<file path="src/rtl/video_timing_pkg.sv">
// Shared types for the video timing generator.
// Axis phases, run states and a counter width helper.
package video_timing_pkg;

    typedef enum logic [1:0] {
        ACTIVE,
        FRONT,
        SYNC,
        BACK
    } phase_t;

    typedef enum logic {
        IDLE,
        RUN
    } run_state_t;

    // Counter width for an axis of the given total length
    function automatic int axis_width(input int total);
        return (total > 1) ? $clog2(total) : 1;
    endfunction

endpackage

</file>
<file path="src/rtl/timing_axis_counter.sv">
// One timing axis: beat/line counter with phase decode.
// wrap flags the last position so the caller can chain axes.
module timing_axis_counter
    import video_timing_pkg::*;
#(
    parameter int ACTIVE_LEN = 640,
    parameter int FRONT_LEN  = 16,
    parameter int SYNC_LEN   = 96,
    parameter int BACK_LEN   = 48,
    localparam int TOTAL = ACTIVE_LEN + FRONT_LEN + SYNC_LEN + BACK_LEN,
    localparam int W     = axis_width(TOTAL)
) (
    input  logic         clk,
    input  logic         step,
    input  logic         clear,
    output logic [W-1:0] count,
    output phase_t       phase,
    output logic         wrap
);

    localparam logic [W-1:0] FRONT_START = W'(ACTIVE_LEN);
    localparam logic [W-1:0] SYNC_START  = W'(ACTIVE_LEN + FRONT_LEN);
    localparam logic [W-1:0] BACK_START  = W'(ACTIVE_LEN + FRONT_LEN + SYNC_LEN);
    localparam logic [W-1:0] LAST        = W'(TOTAL - 1);

    assign wrap = (count == LAST);

    // Phase decode from the current position
    always_comb begin
        phase = BACK;
        if (count < FRONT_START) begin
            phase = ACTIVE;
        end else if (count < SYNC_START) begin
            phase = FRONT;
        end else if (count < BACK_START) begin
            phase = SYNC;
        end
    end

    // Advance one position per step, wrapping at the last one
    always_ff @(posedge clk) begin
        if (clear) begin
            count <= '0;
        end else if (step) begin
            count <= wrap ? '0 : count + W'(1);
        end
    end

endmodule

</file>
<file path="src/rtl/video_timing_gen.sv">
// Video timing generator with valid/ready beat handshake.
// Stopping is deferred to the frame boundary.
module video_timing_gen
    import video_timing_pkg::*;
#(
    parameter int X_RESOLUTION     = 640,
    parameter int H_FRONT_PORCH    = 16,
    parameter int H_SYNC           = 96,
    parameter int H_BACK_PORCH     = 48,
    parameter int Y_RESOLUTION     = 480,
    parameter int V_FRONT_PORCH    = 10,
    parameter int V_SYNC           = 2,
    parameter int V_BACK_PORCH     = 33,
    parameter bit SYNC_ACTIVE_HIGH = 1'b0
) (
    input  logic        clk_i,
    input  logic        rst_i,
    input  logic        enable_i,
    input  logic        ready_i,
    output logic        valid_o,
    output logic        hsync_o,
    output logic        vsync_o,
    output logic        vde_o,
    output logic [31:0] x_o,
    output logic [31:0] y_o,
    output logic        frame_start_o
);

    localparam int H_TOTAL = X_RESOLUTION + H_FRONT_PORCH
                           + H_SYNC + H_BACK_PORCH;
    localparam int V_TOTAL = Y_RESOLUTION + V_FRONT_PORCH
                           + V_SYNC + V_BACK_PORCH;
    localparam int H_W = axis_width(H_TOTAL);
    localparam int V_W = axis_width(V_TOTAL);

    run_state_t     state;
    logic           valid_q;
    logic           transfer;
    logic           frame_end;
    logic [H_W-1:0] h_count;
    logic [V_W-1:0] v_count;
    phase_t         h_phase;
    phase_t         v_phase;
    logic           h_wrap;
    logic           v_wrap;
    logic           hsync_act;
    logic           vsync_act;

    assign transfer  = valid_q && ready_i;
    assign frame_end = transfer && h_wrap && v_wrap;

    timing_axis_counter #(
        .ACTIVE_LEN (X_RESOLUTION),
        .FRONT_LEN  (H_FRONT_PORCH),
        .SYNC_LEN   (H_SYNC),
        .BACK_LEN   (H_BACK_PORCH)
    ) u_h_axis (
        .clk   (clk_i),
        .step  (transfer),
        .clear (rst_i),
        .count (h_count),
        .phase (h_phase),
        .wrap  (h_wrap)
    );

    timing_axis_counter #(
        .ACTIVE_LEN (Y_RESOLUTION),
        .FRONT_LEN  (V_FRONT_PORCH),
        .SYNC_LEN   (V_SYNC),
        .BACK_LEN   (V_BACK_PORCH)
    ) u_v_axis (
        .clk   (clk_i),
        .step  (transfer && h_wrap),
        .clear (rst_i),
        .count (v_count),
        .phase (v_phase),
        .wrap  (v_wrap)
    );

    // Run control: start at once, stop only after the last beat of a frame
    always_ff @(posedge clk_i) begin
        if (rst_i) begin
            state   <= IDLE;
            valid_q <= 1'b0;
        end else begin
            unique case (state)
                IDLE: begin
                    if (enable_i) begin
                        state   <= RUN;
                        valid_q <= 1'b1;
                    end
                end
                RUN: begin
                    if (frame_end && !enable_i) begin
                        state   <= IDLE;
                        valid_q <= 1'b0;
                    end
                end
                default: begin
                    state   <= IDLE;
                    valid_q <= 1'b0;
                end
            endcase
        end
    end

    assign hsync_act = valid_q && (h_phase == SYNC);
    assign vsync_act = valid_q && (v_phase == SYNC);

    assign valid_o       = valid_q;
    assign hsync_o       = SYNC_ACTIVE_HIGH ? hsync_act : !hsync_act;
    assign vsync_o       = SYNC_ACTIVE_HIGH ? vsync_act : !vsync_act;
    assign vde_o         = valid_q && (h_phase == ACTIVE)
                                   && (v_phase == ACTIVE);
    assign frame_start_o = valid_q && (h_count == '0) && (v_count == '0);
    assign x_o           = 32'(h_count);
    assign y_o           = 32'(v_count);

endmodule

</file>
<file path="config.mk">
export PLATFORM = asap7
export DESIGN_NAME = video_timing_gen
export DESIGN_NICKNAME = d
export VERILOG_FILES = /design/src/rtl/video_timing_pkg.sv /design/src/rtl/timing_axis_counter.sv /design/src/rtl/video_timing_gen.sv
export SDC_FILE = /design/constraint.sdc
export NUM_CORES = 1
export LEC_CHECK = 0
export ABC_CLOCK_PERIOD_IN_PS = 210
export BUFFER_PORTS_ARGS = -buffer_cell BUFx2_ASAP7_75t_R
export CAP_MARGIN = 40
export CORE_MARGIN = 1.2
export CORE_UTILIZATION = 45
export CORNER = TC
export CTS_CLUSTER_SIZE = 10
export DETAILED_ROUTE_END_ITERATION = 10
export GPL_TIMING_DRIVEN = 0
export MAX_ROUTING_LAYER = M5
export PLACE_DENSITY = 0.77
export RECOVER_POWER = 25
export SLEW_MARGIN = 10
export SYNTH_ARGS = -nofsm -noshare
export SYNTH_HDL_FRONTEND = slang
export SYNTH_SLANG_ARGS = --single-unit
export TNS_END_PERCENT = 50
</file>
<file path="constraint.sdc">
# times in ps, capacitances in fF
create_clock -name clk_i -period 210 [get_ports clk_i]
set_input_delay 42 -clock clk_i [delete_from_list [all_inputs] [get_ports clk_i]]
set_output_delay 42 -clock clk_i [all_outputs]
set_load 5 [all_outputs]
</file>
Word level (Yosys, flattened, before mapping)
Cells that the tools add are included.
{ "word_totals": {"regBits": 22, "in_bits": 4, "output_inout_bits": 69, "elab_cells": 51} }
{ "classes": {"add_sub_neg": 2, "order_cmp": 6, "eq_ne": 6, "mux": 14, "n_bitwise": 1, "n_reduce_logical": 18} }
{ "ops": {"columns": ["operator", "count"], "rows": [
  ["10-bit less-than comparator (second input constant)", 3],
  ["10-bit by 9-bit less-than comparator with 1-bit output (second input constant)", 3],
  ["10-bit by 1-bit adder with 10-bit output (second input constant)", 2],
  ["10-bit == test (second input constant)", 2],
  ["10-bit logical NOT", 2],
  ["10-bit two-way mux", 2],
  ["1-bit logical AND", 10],
  ["2-bit two-way mux", 4],
  ["1-bit two-way mux", 6],
  ["2-bit == test (second input constant)", 2],
  ["2-bit logical NOT", 2],
  ["1-bit one-hot mux with 2 select lines", 2],
  ["1-bit logical NOT", 3],
  ["2-bit by 1-bit inequality test with 1-bit output (second input constant)", 1],
  ["2-bit inequality test (second input constant)", 1],
  ["2-bit AND reduction", 1],
  ["1-bit NOT", 1]
]} }

Depth between registers and ports, before layout
Gate-level depths: netlist of the first run.
{ "logic_depth": {"ltp_word": 7, "ltp_mapped": 6, "ltp_nobuf": 4} }

Cells and area by module
A second synthesis of the first run with hierarchy kept.
{ "hier_totals": {"hier_cells": 194, "hier_area_um2": 21.097} }
{ "modules_own_cells": {"columns": ["mod", "n_inst", "cells_each", "area_per_inst_um2", "seq_area_each_um2"], "rows": [
  ["timing_axis_counter (u_v_axis)", 1, 62, 7.552, 2.916],
  ["timing_axis_counter (u_h_axis)", 1, 62, 7.523, 2.916],
  ["video_timing_gen", 1, 70, 6.022, 0.583]
]} }

Worst setup path after synthesis of the first run
OpenSTA, ideal clock, no wires.
{ "synth_timing": {"path_kind": "flip-flop to flip-flop", "start": "register u_h_axis.count[7]", "end": "register valid_q, in the netlist valid_o", "setup_ps": 6.8, "arrival_time_ps": 248.8, "required_ps": 203.2, "setup_slack_ps": -45.6, "stages_incl_launch_ff": 6, "path_buffers": 1, "synth_period_minus_slack_ps": 255.6, "cell_sequence": "DFFHQNx1 -> INVx1 -> OR5x1 -> BUFx3 -> OR4x1 -> OA211x2"} }
{ "synth_between": {"elab_chain_len": 6} }
{ "synth_lines": {"columns": ["element", "line", "text"], "rows": [
  ["from (decl)", "timing_axis_counter.sv:16", "output logic [W-1:0] count,"],
  ["from (signal assigned)", "timing_axis_counter.sv:45", "count <= wrap ? '0 : count + W'(1);"],
  ["10-bit == test", "timing_axis_counter.sv:26", "assign wrap = (count == LAST);"],
  ["1-bit logical AND (2 in series)", "video_timing_gen.sv:50", "assign frame_end = transfer && h_wrap && v_wrap;"],
  ["1-bit logical AND", "video_timing_gen.sv:94", "if (frame_end && !enable_i) begin"],
  ["2-bit by 1-bit inequality test with 1-bit output (no line)", null, null],
  ["2-bit AND reduction (no line)", null, null],
  ["to (signal assigned)", "video_timing_gen.sv:90", "valid_q <= 1'b1;"],
  ["to (signal assigned)", "video_timing_gen.sv:96", "valid_q <= 1'b0;"],
  ["to (signal assigned)", "video_timing_gen.sv:101", "valid_q <= 1'b0;"],
  ["to (decl)", "video_timing_gen.sv:37", "logic valid_q;"]
]} }
No other way between the ends.
A chain may end at the register's enable or synchronous reset.

Worst setup path after layout of the first run
{ "layout_timing": {"start": "register u_v_axis.count[8]", "end": "output port frame_start_o"} }
{ "layout_between": {"elab_chain_len": 2} }
{ "layout_lines": {"columns": ["element", "line", "text"], "rows": [
  ["from (decl)", "timing_axis_counter.sv:16", null],
  ["from (signal assigned)", "timing_axis_counter.sv:45", null],
  ["10-bit logical NOT", "video_timing_gen.sv:115", "assign frame_start_o = valid_q && (h_count == '0) && (v_count == '0);"],
  ["1-bit logical AND", "video_timing_gen.sv:115", null],
  ["to (decl)", "video_timing_gen.sv:26", "output logic frame_start_o"]
]} }
No other way between the ends.

==> results of run 1 <==
==> power by group <==
part	internal, W	switching [W]	leakage [nW]
clock	0.0000169	0.0000426	0.281
combinational	0.0000242	0.0000422	42.0
sequential	0.000124	0.00000186	5.05
==> through the flow <==
step / utilization, % / cell area (sq um)
floorplan: - / 26.2
global placement: 58.6 / 29.8
detailed placement: 58.6 / 29.8
CTS: 68.8 / 34.9
global route: 72.9 / 37.0
finish: 72.9 / 37.0
==> metal layers <==
layer	share of wire (%)	wire length, um	GRT usage [%]	vias up
M1	-	-	-	907
M2	37	238	16.9	1147
M3	48	310	15.4	202
M4	9.6	62	2.56	41
M5	5.6	36	2.87	0
M6	0	0	-	0
M7	0	0	-	-
==> Yosys cell counts, drive strengths merged, types with 6 or more instances <==
| library cell | n | share of area, % |
|---|---|---|
| BUF | 55 | 17 |
| INV | 29 | 5.3 |
| DFFHQN | 22 | 27 |
| AND3 | 16 | 5.8 |
| OR4 | 15 | 6.4 |
| OR3 | 11 | 4.0 |
| AO21 | 10 | 3.6 |
| NOR2 | 10 | 3.6 |
| AND5 | 8 | 3.9 |
| OR2 | 7 | 2.5 |
| AO31 | 6 | 5.8 |
| OR5 | 6 | 2.9 |
==> sequential cells by signal, summed over array words and instances, names as in the netlist <==
register / flops
u_v_axis.count: 10
state: 1
u_h_axis.count: 10
valid_o: 1
==> cell families after synthesis <==
group           after synthesis  share of synthesized area, %
buf+inv                      84                          22.4
compound gates               25                          14.3
simple gates                 89                          35.8
other cells                   1                         0.182
xor+xnor                      1                         0.667
flops                        22                          26.7
==> repair_timing <==
action / in CTS / in global routing
resized for setup: 84 / 46
setup buffers: 27 / 14
setup endpoints to repair: 44 / 44
pin swaps: 29 / 8
gates cloned: 1 / 0
hold buffers: 0 / 0
==> worst max path at each step <==
stage | start | slack, ps | depth (start not counted) | end
floorplan | u_h_axis.count[4] | -33 | 6 | valid_o
global placement | u_v_axis.count[1] | -44 | 6 | frame_start_o
detailed placement | u_v_axis.count[1] | -46 | 6 | frame_start_o
CTS | u_v_axis.count[0] | -86 | 6 | frame_start_o
global route | u_v_axis.count[8] | -95 | 5 | frame_start_o
finish | u_v_axis.count[8] | -86 | 5 | frame_start_o
==> cell type report <==
type | count | area, sq um
clock buffers | 3 | 0.219
well taps | 52 | 1.52
flip-flops and latches | 22 | 6.47
fillers | 277 | 13.8
tie cells | 44 | 1.92
clock inverters | 1 | 0.0729
inverters | 29 | 1.79
plain buffers | 52 | 4.18
multi-input cells | 115 | 13.2
repair buffers | 69 | 7.63
==> summary.txt, run 1 <==
Outcome
  – Status: finished with violations
  – Failing checks: negative setup slack

Final layout
  – Diodes inserted: 0
  – Nets: 340
  – Layout cell share with drive strength beyond 1: 54.3%
  – Area grow syn2layout: 54.0%
  – Finished Layout Cells: 387
  – Most frequent cells in the layout: BUFx2, TIELOx1, BUFx3
  – Commonest non-fill, non-tap cell in the layout: BUFx2

Timing
  – Worst Tran Pin Value: 68.1 ps
  – Setup slack after layout: -85.9 ps
  – Setup violators final: 40
  – Final min period: 296 ps
  – Clock skew: 6.92 ps
  – Unrepaired setup endpoints after global routing: true
  – FMAX: 3380 MHz
  – Worst Hold Margin: 10.4 ps
  – Slew headroom: 78.7%
  – Final Max Slew Viols: 0
  – Final Hold Viols: 0
  – Fin crit share: 141%
  – Setup TNS: -1240 ps

Placed design
  – I/O Buffers: 28
  – Routability Congestion: 0.581
  – Inst Count DP: 345
  – Post-DP HPWL: 424 um
  – Dpl ws: -45.7 ps

Yosys
  – Syn_area_per_cell: 0.108 sq um
  – YS warnings: 1
  – Netlist cell types: 27
  – Post-Syn Area: 24.0 sq um
  – Ys async rst share: 0%
  – Sequential share of the synthesized area: 26.7%
  – Synthesized instance count: 222
  – Synth Flop Type: DFFHQNx1
  – Flops & latches, synth: 22

Setup path
  – Slowest stage delay, CP: 75 ps
  – Data required time at the worst endpoint: 168 ps
  – Worst Path Arrival: 254 ps
  – Crit path capture type: primary output
  – R2r setup slk: -66 ps
  – Kind of critical path: reg -> out
  – R2r worst-path depth: 7
  – Critical R2R Capture: valid_o
  – WP buf/inv: 2
  – Crit-path leading delay family: simple AND/OR/NAND/NOR gates
  – Cell Chain, Critical Path: INVx2, OR4x1, NOR2x1, AND5x2, BUFx6f
  – R2r startpoint: u_h_axis.count[4]
  – Setup crit start kind: flip-flop
  – Worst Path Max Fanout: 4
  – CP max stage cell: DFFHQNx1

Power and ir drop
  – Power per standard cell area: 6810 nW/um^2
  – VDD IR max: 2420 uV
  – Pwr Total: 0.000252 W
  – Cell leakage power: 47.4 nW

GRT
  – GRT Util Overall: 10.1%
  – First-pass GRT wire length: 966 um
  – Remaining Overflow, GRT: 0
  – Vias in the first global route: 2027
  – Pin count of the biggest net entering global routing: 14

Die
  – Core area: 50.8 sq um
  – Full die area: 94.3 sq um
  – I/O pin total: 73
  – Chip width: 9.71 um
  – Core Rows: 26
  – Die height: 9.71 um
  – Initial core utilization: 47.3%

CTS
  – TritonCTS clock tree: built
  – TritonCTS Buffers: 3
  – Clock Latency Late Sink: 52 ps
  – H-Tree Depth: 1
  – CTS Buffer Depth: 2
  – CTS root buf: BUFx2
  – Clock Sink Count: 22
  – Clock-pin transition on the worst setup and hold timing paths: 45 ps

Hold path
  – Hold depth: 2
  – Hold Path Class: in -> reg
  – Worst Hold Launch: enable_i
  – Hold worst-path end: state

Job
  – Number of max-cap violations: 0

Route
  – DRT antenna net count: 0
  – DR vias/cell: 5.94
  – DR DRC count: 0
  – WL final: 647 um
  – WL/cell: 1.67 um
  – Drt first pass iters: 3
  – Vias: 2297
  – Starting DRT DRC Count: 35
Power figures use the tool's default switching activity.
==> run 2: changes to the inputs <==
Settings changed: ABC_AREA set to 1, ABC_CLOCK_PERIOD_IN_PS 210 to 265, PLACE_DENSITY 0.77 to 0.78.
Clock period 210 ps to 265 ps, I/O delays scaled along.
==> run 2 against run 1 <==
  * The flow still finishes with violations (negative setup slack)
  * Utilization shrank 10 points
  * Synthesized cell count grew 0.45%
  * Clock power is 31% lower
  * Count of clock-buffer cells in the layout is the same
  * Cell count fell by 4.1%
  * Power is 24% lower
  * Sequential share of layout area is 2.8 points higher
  * Sequential cell count is the same
  * Non-clock buffer count fell by 23
  * Via count decreased by 20%
  * Combinational power is 22% lower
  * Critical path type unchanged
  * Critical endpoint unchanged
  * Largest power group unchanged
  * Highest routed layer unchanged
==> summary.txt, run 2 <==
Yosys
  – Commonest cells in the netlist: BUFx2, INVx1, NOR2x1
  – Synth Flop Type: DFFHQNx1
  – Netlist cell types: 26 (-3.7%)
  – Sequential share of the synthesized area: 26.9% (+0.21 points)
  – Most frequent cell after synthesis: BUFx2
  – Post-Syn Area: 23.9 sq um (-0.79%)
  – Largest cells by area after synthesis: DFFHQNx1, BUFx2, NOR2x1
  – Ys async rst share: 0% (unchanged)
  – Flops & latches, synth: 22 (unchanged)
  – Syn_area_per_cell: 0.107 sq um (-1.2%)
  – Area share of the largest cell type after synthesis: 26.9% (+0.21 points)
  – Synth area leader: DFFHQNx1
  – Synthesized instance count: 223 (+0.45%)
  – YS warnings: 1 (unchanged)

Die
  – Core Rows: 26 (unchanged)
  – Full die area: 93.7 sq um (-0.60%)
  – I/O pin total: 73 (unchanged)
  – Chip width: 9.68 um (-0.30%)
  – Initial core utilization: 47.0% (-0.37 points)
  – Core area: 50.8 sq um (unchanged)
  – Die height: 9.68 um (-0.30%)

Outcome
  – Status: finished with violations
  – Failing checks: negative setup slack

Timing
  – Setup TNS: -146 ps (+1094 ps)
  – Final Hold Viols: 0 (unchanged)
  – Unrepaired setup endpoints after global routing: true
  – FMAX: 3400 MHz
  – Fin crit share: 111%
  – Final Max Slew Viols: 0 (unchanged)
  – Clock skew: 4.05 ps (-2.87 ps)
  – Final min period: 294 ps
  – Slew headroom: 81.4% (+2.7 points)
  – Setup violators final: 12 (-70%)
  – Worst Tran Pin Value: 59.5 ps (-8.64 ps)
  – Setup slack after layout: -28.7 ps (+57.2 ps)

Route
  – Starting DRT DRC Count: 22 (-37%)
  – WL final: 496 um (-23%)
  – DR vias/cell: 4.96 (-16%)
  – Drt first pass iters: 3 (unchanged)
  – M4 routed WL: 58 um (-6.5%)
  – WL/cell: 1.34 um (-20%)
  – DR DRC count: 0 (unchanged)
  – DRT antenna net count: 0 (unchanged)
  – M2 wire length: 178 um (-25%)
  – WL M3: 213 um (-31%)
  – Vias: 1839 (-20%)

Setup path
  – Critical R2R Capture: u_v_axis.count[8]
  – CP Depth: 5 (unchanged)
  – Crit-path leading delay family: simple AND/OR/NAND/NOR gates
  – R2r setup slk: -18 ps (+48 ps)
  – Data required time at the worst endpoint: 212 ps (+44 ps)
  – Setup crit start kind: flip-flop
  – Worst Path Arrival: 241 ps (-13 ps)
  – WP buf/inv: 2 (unchanged)
  – R2r startpoint: valid_o
  – Worst Path Max Fanout: 2 (-2)
  – R2r worst-path depth: 9 (+2)
  – CP max stage cell: DFFHQNx2
  – Most used cell, CP: AND3x1
  – Crit path capture type: primary output
  – CP Capture Point: frame_start_o
  – Kind of critical path: reg -> out
  – Cell Chain, Critical Path: INVx5, AND3x1, AND4x1, AND3x1, BUFx3
  – Slowest stage delay, CP: 75 ps (about the same)
  – CP Launch Point: valid_o

Placed design
  – Dpl ws: -1.49 ps (+44.2 ps)
  – Post-DP HPWL: 395 um (-6.8%)
  – Routability Congestion: 0.604 (+3.9%)
  – I/O Buffers: 27 (-3.6%)

GRT
  – First-pass GRT wire length: 771 um (-20%)
  – Vias in the first global route: 1779 (-12%)
  – Remaining Overflow, GRT: 0 (unchanged)
  – Pin count of the biggest net entering global routing: 12 (-2)
  – GRT Util Overall: 8.53% (-1.6 points)

CTS
  – Clock-pin transition on the worst setup and hold timing paths: 36 ps (-8 ps)
  – Clock Latency Late Sink: 48 ps (-4 ps)
  – CTS Buffer Depth: 2 (unchanged)
  – TritonCTS Buffers: 3 (unchanged)
  – CTS root buf: BUFx2
  – Hold Buf Count CTS: 0 (unchanged)
  – Clock Sink Count: 22 (unchanged)
  – H-Tree Depth: 1 (unchanged)
  – TritonCTS clock tree: built

Power and ir drop
  – Clock power frac: 21.2% (-2.4 points)
  – Power per standard cell area: 6060 nW/um^2 (-11%)
  – Cell leakage power: 32.7 nW (-31%)
  – Sequential share of power: 51.9% (+1.8 points)
  – VDD IR max: 2160 uV (-11%)
  – Switching Fraction: 33.5% (-0.86 points)
  – Pwr Total: 0.000192 W (-24%)
  – Sw Pwr: 0.0000644 W (-26%)
  – P_int: 0.000128 W (-23%)
  – Combinational power share: 26.8% (+0.5 points)

Final layout
  – Fillers: 291 (+5.1%)
  – Area grow syn2layout: 33.0%
  – Commonest non-fill, non-tap cell in the layout: BUFx2
  – Nets: 325 (-4.4%)
  – Layout cell share with drive strength beyond 1: 42.0% (-12 points)
  – Register Area: 6.44 sq um (-0.45%)
  – Most frequent cells in the layout: BUFx2, TIELOx1, INVx1, BUFx3, NOR2x1
  – Diodes inserted: 0 (unchanged)
  – Area of the multi-input gates: 12.6 sq um (-5.0%)
  – Top flop regs: u_h_axis.count (10), u_v_axis.count (10)

Job
  – Number of max-cap violations: 0 (unchanged)

Hold path
  – Hold depth: 2 (unchanged)
  – Hold Path Class: in -> reg
  – Worst Hold Launch: rst_i
## run 2: cell types whose count changed after synthesis, sizes merged, moves of 8 or more
cell	before	now
AND5	8	0
AOI21	0	10
NAND2	5	27
NOR2	10	27
OR4	15	0
## run 2: logic make-up after synthesis
| kind of cell | Yosys count | synth area share, % |
|---|---|---|
| compound gates | 27 | 12.7 |
| other cells | 1 | 0.183 |
| buf+inv | 79 | 20.8 |
| flops | 22 | 26.9 |
| simple gates | 90 | 36.8 |
| xor+xnor | 4 | 2.69 |
## run 2: layer usage
layer | vias to the layer above | part of all wire (%) | track usage [%]
M1 | 802 | - | -
M2 | 882 | 36 | 13.5
M3 | 112 | 43 | 12.1
M4 | 43 | 12 | 2.82
M5 | 0 | 9.1 | 3.77
M6 | 0 | 0 | -
M7 | - | 0 | -
## run 2: worst min-delay path by stage
stage / to / slack, ps
after global placement: u_h_axis.count[1] / 60
final: u_v_axis.count[2] / 25
after global routing: u_v_axis.count[3] / 22
after detailed placement: u_v_axis.count[4] / 62
after CTS: u_v_axis.count[3] / 24
after floorplan: u_h_axis.count[1] / 58
## run 2: layout make-up
type | instances | share of cell area [%]
multi-input cells | 121 | 39.6
plain buffers | 48 | 11.1
well taps | 52 | 4.78
tie cells | 44 | 6.07
repair buffers | 50 | 12.9
flip-flops and latches | 22 | 20.3
clock buffers | 3 | 0.689
inverters | 31 | 4.64
## run 2: power by group through the flow
| stage | combinational [W] | clock (W) | sequential [W] |
|---|---|---|---|
| global placement | 0.0000481 | 0 | 0.000104 |
| floorplan | 0.0000445 | 0 | 0.000104 |
| global route | 0.0000538 | 0.0000446 | 0.0000998 |
| finish | 0.0000516 | 0.0000408 | 0.0000998 |
| CTS | 0.0000498 | 0.0000418 | 0.0000998 |
| detailed placement | 0.0000482 | 0 | 0.000104 |
## run 2: worst reg2reg max path, stage by stage (launching register included)
cell      delay, ps
DFFHQNx2         71
INVx5             9
BUFx3            17
BUFx2            20
NAND2x1          30
NOR2x2           25
NAND2x2          31
NOR2x1           27
NAND2x1          16
AND3x2           28
## run 2: metrics by stage
| stage | utilization (%) | std cells | cell area (sq um) | hold WS, ps |
|---|---|---|---|---|
| 2_1_floorplan | - | 266 | 25.7 | 58.0 |
| 3_3_place_gp | 57.5 | 345 | 29.2 | 60.1 |
| 3_5_place_dp | 57.5 | 345 | 29.2 | 61.9 |
| 4_1_cts | 61.0 | 364 | 31.0 | 23.5 |
| 5_1_grt | 62.5 | 371 | 31.7 | 22.4 |
| 6_report | 62.5 | 371 | 31.7 | 24.5 |
## run 2: timing repair
action	4_1_cts	5_1_grt
setup endpoints to repair	8	11
setup buffers	16	7
pin swaps	5	5
resized for setup	9	4
